===== config.mk =====
export PLATFORM = ihp-sg13g2
export DESIGN_NAME = sw_conditioner
export DESIGN_NICKNAME = d
export VERILOG_FILES = /design/src/rtl/sw_conditioner_pkg.sv /design/src/rtl/sw_debounce_bit.sv /design/src/rtl/sw_conditioner.sv
export SDC_FILE = /design/constraint.sdc
export NUM_CORES = 1
export LEC_CHECK = 0
export ABC_AREA = 1
export BUFFER_PORTS_ARGS = -buffer_cell sg13g2_buf_2
export CAP_MARGIN = 20
export CORE_MARGIN = 18
export CORE_UTILIZATION = 61
export CTS_BUF_LIST = sg13g2_buf_8
export DETAILED_ROUTE_END_ITERATION = 12
export HOLD_SLACK_MARGIN = 0.05
export PLACE_DENSITY_LB_ADDON = 0.2
export SYNTH_ARGS = -nofsm -noshare
export SYNTH_HDL_FRONTEND = slang
export SYNTH_SLANG_ARGS = --single-unit

===== constraint.sdc =====
create_clock -name clock -period 2.1 [get_ports clock]
set_clock_uncertainty 0.1 [all_clocks]
set_input_delay 0.105 -clock clock [delete_from_list [all_inputs] [get_ports clock]]
set_output_delay 0.105 -clock clock [all_outputs]
set_load 0.01 [all_outputs]

===== src/rtl/sw_conditioner_pkg.sv =====
// Shared defaults for the switch conditioning slice: board-level debounce
// constants plus the short debounce length used when simulating.
package sw_conditioner_pkg;

    localparam int unsigned N_SW_DEF      = 4;
    localparam int unsigned CNT_WIDTH_DEF = 20;
    localparam int unsigned DEB_COUNT_DEF = 500000;
    localparam int unsigned DEB_COUNT_SIM = 4;

endpackage


===== src/rtl/sw_debounce_bit.sv =====
// One switch bit: 2-FF synchroniser, stability counter, accepted level and
// registered single-cycle rise/fall pulses on each accepted transition.
module sw_debounce_bit
    import sw_conditioner_pkg::*;
#(
    parameter int unsigned CNT_WIDTH = CNT_WIDTH_DEF,
    parameter int unsigned DEB_COUNT = DEB_COUNT_DEF,
    parameter logic        RESET_VAL = 1'b0
) (
    input  logic clk,
    input  logic rst_n,
    input  logic sw_raw,
    output logic level,
    output logic rise,
    output logic fall
);

    localparam logic [CNT_WIDTH-1:0] CNT_LAST = CNT_WIDTH'(DEB_COUNT - 1);

    logic                 sync1;
    logic                 sync2;
    logic [CNT_WIDTH-1:0] cnt;

    always_ff @(posedge clk or negedge rst_n) begin
        if (!rst_n) begin
            sync1 <= RESET_VAL;
            sync2 <= RESET_VAL;
            level <= RESET_VAL;
            cnt   <= '0;
            rise  <= 1'b0;
            fall  <= 1'b0;
        end else begin
            sync1 <= sw_raw;
            sync2 <= sync1;
            rise  <= 1'b0;
            fall  <= 1'b0;
            // Count only while the synchronised input disagrees with the
            // accepted level; any agreement restarts the stability window.
            if (sync2 != level) begin
                if (cnt == CNT_LAST) begin
                    level <= sync2;
                    cnt   <= '0;
                    rise  <= sync2;
                    fall  <= ~sync2;
                end else begin
                    cnt <= cnt + 1'b1;
                end
            end else begin
                cnt <= '0;
            end
        end
    end

endmodule


===== src/rtl/sw_conditioner.sv =====
// Conditions raw board switches into clean levels plus edge pulses for the
// LED pattern block; every bit is debounced independently.
module sw_conditioner
    import sw_conditioner_pkg::*;
#(
    parameter int unsigned         N_SW      = N_SW_DEF,
    parameter int unsigned         CNT_WIDTH = CNT_WIDTH_DEF,
    parameter int unsigned         DEB_COUNT = DEB_COUNT_DEF,
    parameter logic [N_SW-1:0]     RESET_VAL = '0
) (
    input  logic            clock,
    input  logic            i_reset,
    input  logic [N_SW-1:0] i_sw,
    output logic [N_SW-1:0] o_sw,
    output logic [N_SW-1:0] o_rise,
    output logic [N_SW-1:0] o_fall,
    output logic            o_change
);

    for (genvar b = 0; b < N_SW; b++) begin : g_bit
        sw_debounce_bit #(
            .CNT_WIDTH (CNT_WIDTH),
            .DEB_COUNT (DEB_COUNT),
            .RESET_VAL (RESET_VAL[b])
        ) u_bit (
            .clk    (clock),
            .rst_n  (i_reset),
            .sw_raw (i_sw[b]),
            .level  (o_sw[b]),
            .rise   (o_rise[b]),
            .fall   (o_fall[b])
        );
    end

    always_comb begin
        o_change = |(o_rise | o_fall);
    end

endmodule


# ---- Word level (Yosys, flattened, before mapping)
# Index checks and enable logic that the tools add are counted.
dict set report totals {
  register_bits 100
  in_bits 6
}
dict set report op_classes {
  n_addsub 4
  eq_ne 8
  muxes 24
  n_bitwise 5
  n_reduce_logical 5
}
# op count
set ops {}
lappend ops {{2-to-1 mux 20 bit} 8}
lappend ops {{adder 20 x 1 -> 20 bit, second input constant} 4}
lappend ops {{== test 20 x 19 -> 1 bit, second input constant} 4}
lappend ops {{2-to-1 mux 1 bit} 16}
lappend ops {{AND reduction 2 bit} 4}
lappend ops {{!= test 1 bit} 4}
lappend ops {{NOT 1 bit} 4}
lappend ops {{OR 4 bit} 1}
lappend ops {{OR reduction 4 bit} 1}

# ---- Depth between registers and ports, before layout
# Gate-level depths: netlist of the first run.
dict set report depth {
  depth_word 3
  depth_mapped 15
}

# ---- Hierarchy
# Synthesis of the first run repeated with hierarchy kept, for this count alone.
dict set report unflattened {
  hier_cells 490
  hier_area_um2 8119.4
}
# module n_inst cells_each area_per_inst_um2 seq_area_each_um2
set modules_own_cells {}
lappend modules_own_cells {sw_debounce_bit 4 119 2001.3 1224.7}
lappend modules_own_cells {sw_conditioner 1 14 114.3 0.0}

# ---- Worst setup path before layout of the first run
# Ideal clock, no wire load.
dict set report synth_path {
  kind {reg-to-reg}
  start {reg g_bit[2].u_bit.cnt[2]}
  end {reg g_bit[2].u_bit.cnt[19]}
  setup_time_ns 0.119
  t_arrival_ns 1.478
  t_required_ns 1.881
  setup_slack_ns 0.403
  stages_incl_launch_ff 12
  path_buffers 0
  synth_period_minus_slack_ns 1.697
  path_cell_list {dfrbpq_1 > inv_8 > nor3_2 > nand4_1 > nor3_2 > nand3_1 > nor3_2 > nand3_1 > nor3_2 > nand2_2 > nand2b_2 > nor2b_2}
}
dict set report synth_via {
  elab_chain_cells 3
}
# element line
set synth_lines {}
lappend synth_lines {{start: declaration} sw_debounce_bit.sv:22} ;# logic [CNT_WIDTH-1:0] cnt;
lappend synth_lines {{start signal: assignment} sw_debounce_bit.sv:46} ;# cnt <= cnt + 1'b1;
lappend synth_lines {{adder 20 x 1 -> 20 bit or == test 20 x 19 -> 1 bit (tied branches)} {sw_debounce_bit.sv:46, sw_debounce_bit.sv:40}}
lappend synth_lines {{2-to-1 mux 20 bit *} sw_debounce_bit.sv:40} ;# if (cnt == CNT_LAST) begin
lappend synth_lines {{2-to-1 mux 20 bit *} sw_debounce_bit.sv:39} ;# if (sync2 != level) begin
# Mark *: on every way between the ends. The rest lies on a longest branch, timed or not.
# A chain may end at the register's enable or synchronous reset.

# ---- Worst setup path in the final report of the first run
dict set report layout_path {
  start {reg g_bit[1].u_bit.cnt[0]}
  end {reg g_bit[1].u_bit.cnt[6]}
}
dict set report layout_via {
  elab_chain_cells 3
}
# element line
set layout_lines {}
lappend layout_lines {{start: declaration} sw_debounce_bit.sv:22}
lappend layout_lines {{start signal: assignment} sw_debounce_bit.sv:46}
lappend layout_lines {{adder 20 x 1 -> 20 bit or == test 20 x 19 -> 1 bit (tied branches)} {sw_debounce_bit.sv:46, sw_debounce_bit.sv:40}}
lappend layout_lines {{2-to-1 mux 20 bit *} sw_debounce_bit.sv:40}
lappend layout_lines {{2-to-1 mux 20 bit *} sw_debounce_bit.sv:39}
# Marked as above.

==> results of run 1 <==
[worst max path at each step]
stage,from,endpoint,slack [ps],depth (start not counted)
after detailed placement,g_bit[1].u_bit.cnt[0],g_bit[1].u_bit.cnt[16],140,15
after CTS,g_bit[1].u_bit.cnt[0],g_bit[1].u_bit.cnt[16],110,15
after global routing,g_bit[1].u_bit.cnt[0],g_bit[1].u_bit.cnt[6],-170,21
final,g_bit[1].u_bit.cnt[0],g_bit[1].u_bit.cnt[6],-10,21
after floorplan,g_bit[2].u_bit.cnt[2],g_bit[2].u_bit.cnt[19],400,11
after global placement,g_bit[2].u_bit.cnt[2],g_bit[2].u_bit.cnt[19],240,11
[registers in the layout (all words and copies together) (netlist names)]
register / flops
g_bit.u_bit.cnt: 80
g_bit.u_bit.sync2: 4
g_bit.u_bit.level: 4
g_bit.u_bit.rise: 4
g_bit.u_bit.sync1: 4
g_bit.u_bit.fall: 4
[power by group through the flow]
| stage | Sequential [mW] | Combinational (mW) | Clock (mW) |
|---|---|---|---|
| after detailed placement | 2.63 | 0.0704 | 0 |
| after CTS | 2.60 | 0.0761 | 1.09 |
| after global placement | 2.63 | 0.0680 | 0 |
| after floorplan | 2.63 | 0.0278 | 0 |
| after global routing | 2.60 | 0.0855 | 1.16 |
| final | 2.61 | 0.0754 | 1.07 |
[metal layers]
layer | GRT usage, % | up-vias | routed length (um)
Metal2 | 18.39 | 1517 | 6569
Metal4 | 0 | 0 | 283
Metal1 | - | 1827 | -
Metal3 | 10.39 | 63 | 4805
Metal5 | 0 | - | 0
[cells by family (layout without fill, tap and decap cells)]
kind of cell	after synthesis	after routing
simple gates	279	279
xor+xnor	5	5
buf+inv	97	195
compound gates	9	9
flops	100	100
[through the flow]
| stage | cell area [um2] | power (mW) | std cells | setup TNS (ps) | worst slack [ps] |
|---|---|---|---|---|---|
| floorplan | 8112 | 2.657 | 490 | 0 | 403.1 |
| global placement | 8323 | 2.696 | 514 | 0 | 236.0 |
| finish | 9194 | 3.748 | 588 | -11.28 | -11.28 |
| detailed placement | 8323 | 2.700 | 514 | 0 | 139.5 |
| CTS | 8871 | 3.770 | 548 | 0 | 111.6 |
| global route | 9194 | 3.852 | 588 | -357.4 | -170.6 |
[repair_timing]
action / in CTS / in global routing
hold endpoints to repair: 5 / 0
setup buffers: 0 / 40
endpoints found under the setup margin: 0 / 12
gates resized for setup: 0 / 8
hold buffers: 5 / 0
[synth_stat cells]
library cell | instances | share of area, %
a21oi_1 | 8 | 0.89
nor2b_2 | 7 | 1.1
nand2_2 | 6 | 0.81
inv_8 | 2 | 0.45
buf_1 | 16 | 1.4
nor3_2 | 12 | 2.4
nand3_1 | 10 | 1.1
and2_1 | 2 | 0.22
nor2_2 | 2 | 0.27
nand2b_2 | 2 | 0.36
xnor2_1 | 5 | 0.89
inv_2 | 2 | 0.18
nor2b_1 | 5 | 0.56
nor4_1 | 10 | 1.3
dfrbpq_1 | 100 | 60
nor4_2 | 1 | 0.27
nor2_1 | 96 | 8.6
nor3_1 | 80 | 8.9
o21ai_1 | 1 | 0.11
nand4_1 | 8 | 1.1
inv_1 | 77 | 5.2
nand2b_1 | 1 | 0.11
nand2_1 | 37 | 3.3
[final cells by class]
| cell class | count | area share [%] |
|---|---|---|
| repair buffers | 85 | 7.677 |
| multi-input cells | 293 | 28.81 |
| clock inverters | 12 | 0.7105 |
| flip-flops and latches | 100 | 53.33 |
| clock buffers | 17 | 4.362 |
| inverters | 81 | 5.112 |
[worst max-delay path, cell delays in order (launching register included)]
cell	delay, ps
dfrbpq_1	200
nand2_1	90
nor2b_2	90
nand2_2	90
nor3_2	170
buf_1	130
buf_1	90
buf_1	70
buf_1	60
buf_1	60
buf_1	60
buf_1	70
buf_1	70
buf_1	60
buf_1	60
buf_1	70
buf_1	60
buf_1	70
buf_1	80
buf_1	80
nor2_1	40
nor3_1	110
==> results.sh, run 1 <==
export IMPL_r2r_slack_ps=-10
export IMPL_fp_dieArea_mm2=0.02290
export IMPL_drv_slew=0
export IMPL_switchingPower_mw=0.5217
export IMPL_grt_max_degree=17
export IMPL_min_to="g_bit[2].u_bit.sync2"
export IMPL_die_y_um=151.3
export IMPL_rsz0062_at_grt="yes"
export IMPL_min_period_ps=2111
export IMPL_drt_iter0_drc=283
export IMPL_die_w_um=151.3
export IMPL_cp_start_kind="register"
export IMPL_drcViolationCount=0
export IMPL_via_per_inst=5.794
export IMPL_setup_violations=1
export IMPL_worst_path_max_fanout=3
export IMPL_p_leak_nw=288.7
export IMPL_p_comb_share_pct=2.0
export IMPL_max_freq_ghz=0.4736
export IMPL_synth_xor_area_share_pct=0.8947
export IMPL_post_synth_cell_area_avg_um2=16.56
export IMPL_hold_path_startpoint="g_bit[2].u_bit.sync1"
export IMPL_endpoint_kind="register"
export IMPL_ant_nets=0
export IMPL_syn_inst=490
export IMPL_power_density_mw_per_mm2=407.7
export IMPL_p_int_mw=3.227
export IMPL_yosys_register_bits=100
export IMPL_peakVddDrop_mv=4.723
export IMPL_worstReg2RegStart="g_bit[1].u_bit.cnt[0]"
export IMPL_drv_fanout=1
export IMPL_clk_insertion_delay_late_ps=230
export IMPL_port_buffers=18
export IMPL_clockBufferDepth=2
export IMPL_antenna_found_initial=0
export IMPL_status="finished, violations left"
export IMPL_place_hpwl_um=8194
export IMPL_sequentialPowerShare_pct=69.5
export IMPL_cts_buffers=17
export IMPL_crit_type="reg -> reg"
export IMPL_failed_checks="max-fanout violations, negative setup slack"
export IMPL_syn_nets=496
export IMPL_areaGrowthSynthToFinish_pct=13.33
export IMPL_whs_ps=89.53
export IMPL_cts_root_buf="buf_8"
export IMPL_cts_htree_levels=4
export IMPL_drt_wirelength_per_cell_um=19.83
export IMPL_fin_util_pct=70.67
export IMPL_fin_nets=584
export IMPL_synth_compound_area_share_pct=1.006
export IMPL_required_ps=2090
export IMPL_multi_input_area_mm2=0.002649
export IMPL_synth_cell_types=23
export IMPL_n_tap_cell=0
export IMPL_clk_pin_slew_worst_paths_ps=30
export IMPL_cts_sink_count=100
export IMPL_track_usage_pct=6.949
export IMPL_power_frac_clock_pct=28.5
export IMPL_cp_data_arrival_time_ps=2100
export IMPL_seqCellArea_mm2=0.004903
export IMPL_io_pins=19
export IMPL_coreArea_mm2=0.01301
export IMPL_ys_seq_area_share_pct=60.39
export IMPL_yosys_area_share_simple_pct=30.49
export IMPL_grt_pass1_wl_um=18910
export IMPL_drive_above_1_share_pct=13.61
export IMPL_worst_pin_slew_ps=291.6
export IMPL_synth_warnings=1
export IMPL_slew_headroom_pct=88.37
export IMPL_hold_viol=0
export IMPL_vias=3407
export IMPL_placementRows=30
export IMPL_fin_crit_sh_pct=100.5
export IMPL_timing_rr_end="g_bit[1].u_bit.cnt[6]"
export IMPL_start_util_pct=62.36
export IMPL_gp_congestion=0.4646
export IMPL_fin_ws_ps=-11.28
export IMPL_layout_commonest_cell="dfrbpq_1"
export IMPL_r2r_cells=21
export IMPL_hold_depth=0
export IMPL_fillers=584
export IMPL_antenna_cells=0
export IMPL_muxShareOfSynthArea_pct=0
export IMPL_dr_pass1_iters=4
export IMPL_wl_um=11660
export IMPL_cap_viol_max_count=0
export IMPL_cts_tree="built"
export IMPL_most_common_layout_cells="dfrbpq_1, nor2_1, inv_1, nor3_1, buf_1"
export IMPL_synth_comb_area_leader="simple AND/OR/NAND/NOR gates"
export IMPL_globalRouteOverflowTotal=0
export IMPL_grt_pass1_vias=3301
export IMPL_switching_share_pct=13.92
export IMPL_hold_class="reg -> reg"
export IMPL_syn_area_mm2=0.008112
Note: power is estimated with default switching activity, not from simulation.
==> inputs of run 2 (changes only) <==
==> constraint.sdc (replaced) <==
create_clock -name clock -period 2.1 [get_ports clock]
set_clock_uncertainty 0.1 [all_clocks]
set_input_delay 0.21 -clock clock [delete_from_list [all_inputs] [get_ports clock]]
set_output_delay 0.21 -clock clock [all_outputs]
set_load 0.01 [all_outputs]
==> run 2 against run 1 <==
Net effect: the flow finishes with violations (max-fanout violations); final cell count fell by 3.1%; register-to-register slack improved by 110 ps; clock-buffer cell count did not move; first-iteration DRC count fell by 34%; non-clock buffer count fell by 18; global-route usage fell by 0.20 points; via count fell by 3.0%; sequential share of layout area rose by 0.91 points; sequential cell count did not move; setup slack improved by 110 ps; utilization fell by 1.2 points; routed wire length fell by 4.5%.
==> results.sh, run 2 (synthesized netlist as in run 1, its figures left out) <==
export IMPL_status="finished, violations left"
export IMPL_failed_checks="max-fanout violations"
export IMPL_die_w_um=151.3
export IMPL_path_buf_inv=1
export IMPL_wl_metal2_um=6261
export IMPL_drv_slew=0
export IMPL_regMostFlops="g_bit.u_bit.cnt"
export IMPL_cpMaxStageDelayCell="nand4_1"
export IMPL_via_per_inst=5.798
export IMPL_drcViolationCount=0
export IMPL_hold_viol=0
export IMPL_placementRows=30
export IMPL_globalRouteOverflowTotal=0
export IMPL_required_ps=2090
export IMPL_start_util_pct=62.36
export IMPL_cap_viol_max_count=0
export IMPL_p_leak_nw=294.1
export IMPL_cp_common_cell="nor3_2"
export IMPL_drv_fanout=1
export IMPL_critical_path_top_delay_family="simple AND/OR/NAND/NOR gates"
export IMPL_fin_util_pct=69.48
export IMPL_cp_start_kind="register"
export IMPL_track_usage_pct=6.748
export IMPL_coreArea_mm2=0.01301
export IMPL_grt_pass1_vias=3254
export IMPL_drt_iter0_drc=188
export IMPL_cts_tree="built"
export IMPL_peakVddDrop_mv=3.625
export IMPL_vias=3305
export IMPL_worst_pin_slew_ps=333.7
export IMPL_r2r_cells=12
export IMPL_grt_pass1_wl_um=18440
export IMPL_gp_congestion=0.4636
export IMPL_fin_nets=566
export IMPL_min_period_ps=1998
export IMPL_port_buffers=18
export IMPL_wl_um=11130
export IMPL_most_common_layout_cells="dfrbpq_1, nor2_1, inv_1, nor3_1, buf_1"
export IMPL_total_power_mw=3.743
export IMPL_clk_pin_slew_worst_paths_ps=30
export IMPL_areaGrowthSynthToFinish_pct=11.43
export IMPL_cp_data_arrival_time_ps=1990
export IMPL_largest_register_ffs=80
export IMPL_place_hpwl_um=8186
export IMPL_slew_headroom_pct=86.69
export IMPL_crit_chain="nand2_2, nor3_2, nand4_1, nor3_2, nand3_1, nor3_2, nand3_1, buf_2, nor2_2, and2_1, nor2_1, nor3_1"
export IMPL_clk_insertion_delay_late_ps=230
export IMPL_fin_setup_tns_ps=0
export IMPL_cts_sink_count=100
export IMPL_die_y_um=151.3
export IMPL_grt_max_degree=17
export IMPL_max_freq_ghz=0.5006
export IMPL_fin_crit_sh_pct=95.13
export IMPL_cts_htree_levels=4
export IMPL_setup_violations=0
export IMPL_ant_nets=0
export IMPL_dr_pass1_iters=4
export IMPL_layout_commonest_cell="dfrbpq_1"
export IMPL_power_density_mw_per_mm2=414.1
export IMPL_io_pins=19
export IMPL_hold_depth=0
export IMPL_cts_root_buf="buf_8"
export IMPL_fp_dieArea_mm2=0.02290
export IMPL_clockBufferDepth=2
export IMPL_cp_depth=12
export IMPL_cp_slowest_stage_delay_ps=210
export IMPL_endpoint_kind="register"
export IMPL_n_tap_cell=0
export IMPL_drive_above_1_share_pct=13.68
export IMPL_metal3_length_um=4686
export IMPL_antenna_found_initial=0
export IMPL_antenna_cells=0
export IMPL_cts_buffers=17
export IMPL_hold_class="reg -> reg"
export IMPL_crit_type="reg -> reg"
export IMPL_drt_wirelength_per_cell_um=19.52
export IMPL_whs_ps=92.34
export IMPL_worst_path_max_fanout=5
export IMPL_wl_metal4_um=181
## run 2: changes by cell type in the layout (fill, tap and decap cells not counted)
cell and change:
nor2b_1 -1, buf_4 -1, nand2_1 +4, dlygate4sd3_1 -1, nor2b_2 +1, nand2_2 -4, buf_2 +2, buf_1 -18
## run 2: cell type report
type                       instances  area, um2
clock inverter                    12      65.32
inverter                          81      469.9
clock buffer                      17      401.0
fill                             610       3970
multi-input combinational        293       2638
sequential                       100       4903
timing repair buffer              67      562.5
## run 2: through the flow
stage,area [um2],instances,setup slack (ps)
5_1_grt,9039,570,-43.75
2_1_floorplan,8112,490,403.1
6_report,9039,570,102.4
3_5_place_dp,8324,514,148.3
4_1_cts,8856,547,141.4
3_3_place_gp,8324,514,235.7
## run 2: where the power goes
group | internal [mW] | total (mW) | switching [mW]
Sequential | 2.59 | 2.61 | 0.0103
Combinational | 0.0245 | 0.0748 | 0.0503
Clock | 0.607 | 1.06 | 0.456
## run 2: metal layers
metal / vias to the layer above / track usage [%] / share of wire (%)
Metal5: - / 0 / 0
Metal4: 0 / 0 / 1.6
Metal3: 49 / 10.35 / 42
Metal2: 1464 / 17.52 / 56
Metal1: 1792 / - / -
## run 2: path summary, 6_finish.rpt
| path | from | to | slack [ps] |
|---|---|---|---|
| setup / recovery | g_bit[3].u_bit.cnt[0] | g_bit[3].u_bit.cnt[17] | 100 |
| hold / removal | g_bit[2].u_bit.sync1 | g_bit[2].u_bit.sync2 | 90 |
| setup reg to reg | g_bit[3].u_bit.cnt[0] | g_bit[3].u_bit.cnt[17] | 100 |
| hold reg to reg | g_bit[2].u_bit.sync1 | g_bit[2].u_bit.sync2 | 90 |
| max in group asynchronous | i_reset | g_bit[0].u_bit.cnt[10] | 1140 |
| min in group asynchronous | i_reset | g_bit[3].u_bit.cnt[9] | 110 |
## run 2: what timing repair did
item	CTS	global route
hold endpoints to repair	4	0
endpoints found under the setup margin	0	12
setup buffers	0	23
resized for setup	0	6
hold buffers	4	0
==> inputs of run 3 (changes only) <==
CORE_UTILIZATION = 65   (was 61)
clock period = 2.4 ns   (was 2.1 ns; I/O delays follow)
==> run 3 against run 2 <==
Net effect: the flow still finishes with violations (max-fanout violations); sequential power shrank 13%; power shrank 13%; clock power shrank 13%; sequential cell count is the same; utilization grew 3.0 points; largest cell class unchanged.
==> results.sh, run 3 (synthesized netlist as in run 1, its figures left out) <==
export IMPL_status="finished, violations left"
export IMPL_failed_checks="max-fanout violations"
export IMPL_design_area_mm2=0.008854
export IMPL_seqCellArea_mm2=0.004899
export IMPL_cts_setup_buffers=0
export IMPL_min_period_ps=2026
export IMPL_grt_pass1_wl_um=18140
export IMPL_ctsResizeCount=0
export IMPL_io_pins=19
export IMPL_most_common_layout_cells="dfrbpq_1, nor2_1, inv_1, nor3_1, nand2_1"
export IMPL_port_buffers=18
export IMPL_areaGrowthSynthToFinish_pct=9.148
export IMPL_slew_headroom_pct=86.96
export IMPL_required_ps=2410
export IMPL_clockBufferDepth=2
export IMPL_fin_nets=543
export IMPL_cts_sink_count=100
export IMPL_hold_viol=0
export IMPL_cts_buffers=17
export IMPL_n_tap_cell=0
export IMPL_gp_congestion=0.4610
export IMPL_cp_start_kind="register"
export IMPL_drt_iter0_drc=204
export IMPL_vias=3150
export IMPL_fp_dieArea_mm2=0.02182
export IMPL_cts_root_buf="buf_8"
export IMPL_track_usage_pct=7.131
export IMPL_setup_violations=0
export IMPL_multi_input_area_mm2=0.002627
export IMPL_drv_slew=0
export IMPL_drcViolationCount=0
export IMPL_hold_class="reg -> reg"
export IMPL_ant_nets=0
export IMPL_drv_fanout=1
export IMPL_start_util_pct=66.45
export IMPL_crit_chain="inv_8, nor3_2, nand4_1, nor3_2, nand3_1, nor3_2, nand3_1, nor3_2, nand2_2, nand2b_2, nor2b_2"
export IMPL_power_density_mw_per_mm2=368.6
export IMPL_dr_pass1_iters=4
export IMPL_crit_type="reg -> reg"
export IMPL_globalRouteOverflowTotal=0
export IMPL_cp_common_cell="nor3_2"
export IMPL_drt_wirelength_per_cell_um=19.03
export IMPL_grt_max_degree=17
export IMPL_layout_commonest_cell="dfrbpq_1"
export IMPL_wl_um=10410
export IMPL_p_leak_nw=259.5
export IMPL_drive_above_1_share_pct=12.98
export IMPL_cap_viol_max_count=0
export IMPL_via_per_inst=5.759
export IMPL_clk_pin_slew_worst_paths_ps=30
export IMPL_worst_path_max_fanout=5
export IMPL_cp_slowest_stage_delay_ps=240
export IMPL_placementRows=29
export IMPL_fin_setup_tns_ps=0
export IMPL_grt_pass1_vias=3209
export IMPL_antenna_cells=0
export IMPL_fillers=527
export IMPL_cts_htree_levels=4
export IMPL_endpoint_kind="register"
export IMPL_rsz0062_at_grt="no"
export IMPL_cts_hold_buf=4
export IMPL_largest_register_ffs=80
export IMPL_cpMaxStageDelayCell="dfrbpq_1"
export IMPL_clk_insertion_delay_late_ps=220
export IMPL_fin_crit_sh_pct=84.42
export IMPL_whs_ps=92.73
export IMPL_die_y_um=147.7
export IMPL_max_freq_ghz=0.4935
export IMPL_coreArea_mm2=0.01221
export IMPL_place_hpwl_um=8013
export IMPL_die_w_um=147.7
export IMPL_antenna_found_initial=0
export IMPL_detailed_place_area_mm2=0.008323
export IMPL_peakVddDrop_mv=4.374
export IMPL_cts_tree="built"
export IMPL_worst_pin_slew_ps=327.1
export IMPL_cp_data_arrival_time_ps=2030
export IMPL_regMostFlops="g_bit.u_bit.cnt"
run 3: final cells by class:
class	count	area share [%]
sequential	100	55.33
clock buffer	17	4.529
multi-input combinational	293	29.67
timing repair buffer	44	4.426
clock inverter	12	0.7377
inverter	81	5.307
run 3: critical path, delay by kind of cell, from the launching register on:
kind | cells | cell delay (ps)
buffers and inverters | 1 | 40
flip-flops | 1 | 240
AND/OR/NAND/NOR | 10 | 1530
run 3: metrics by stage:
stage / total power [mW] / setup slack (ps) / instances / utilization, %
4_1_cts: 3.289 / 371.6 / 547 / 72.53
2_1_floorplan: 2.324 / 703.1 / 490 / -
3_3_place_gp: 2.359 / 535.1 / 514 / 68.18
3_5_place_dp: 2.362 / 374.5 / 514 / 68.18
5_1_grt: 3.359 / 135.6 / 547 / 72.53
6_report: 3.264 / 373.8 / 547 / 72.53
run 3: worst paths after layout:
check,cells past startpoint,slack [ps],endpoint,start
min in group asynchronous,1,160,g_bit[1].u_bit.sync1,i_reset
worst max-delay path,11,370,g_bit[2].u_bit.cnt[19],g_bit[2].u_bit.cnt[2]
worst min-delay path,0,90,g_bit[0].u_bit.sync2,g_bit[0].u_bit.sync1
worst max register to register,11,370,g_bit[2].u_bit.cnt[19],g_bit[2].u_bit.cnt[2]
worst min register to register,0,90,g_bit[0].u_bit.sync2,g_bit[0].u_bit.sync1
max in group asynchronous,4,1380,g_bit[2].u_bit.cnt[11],i_reset
run 3: power breakdown:
part	internal (mW)	switching (mW)	total, mW
clock network	0.531	0.390	0.921
logic	0.0208	0.0432	0.0641
registers	2.27	0.00876	2.28
total	2.82	0.442	3.26
run 3: per-layer routing:
metal / GRT usage (%) / wire length [um] / vias to the layer above
Metal5: 0 / 0 / -
Metal4: 0 / 204 / 0
Metal3: 11.00 / 4473 / 44
Metal2: 18.40 / 5730 / 1368
Metal1: - / - / 1738
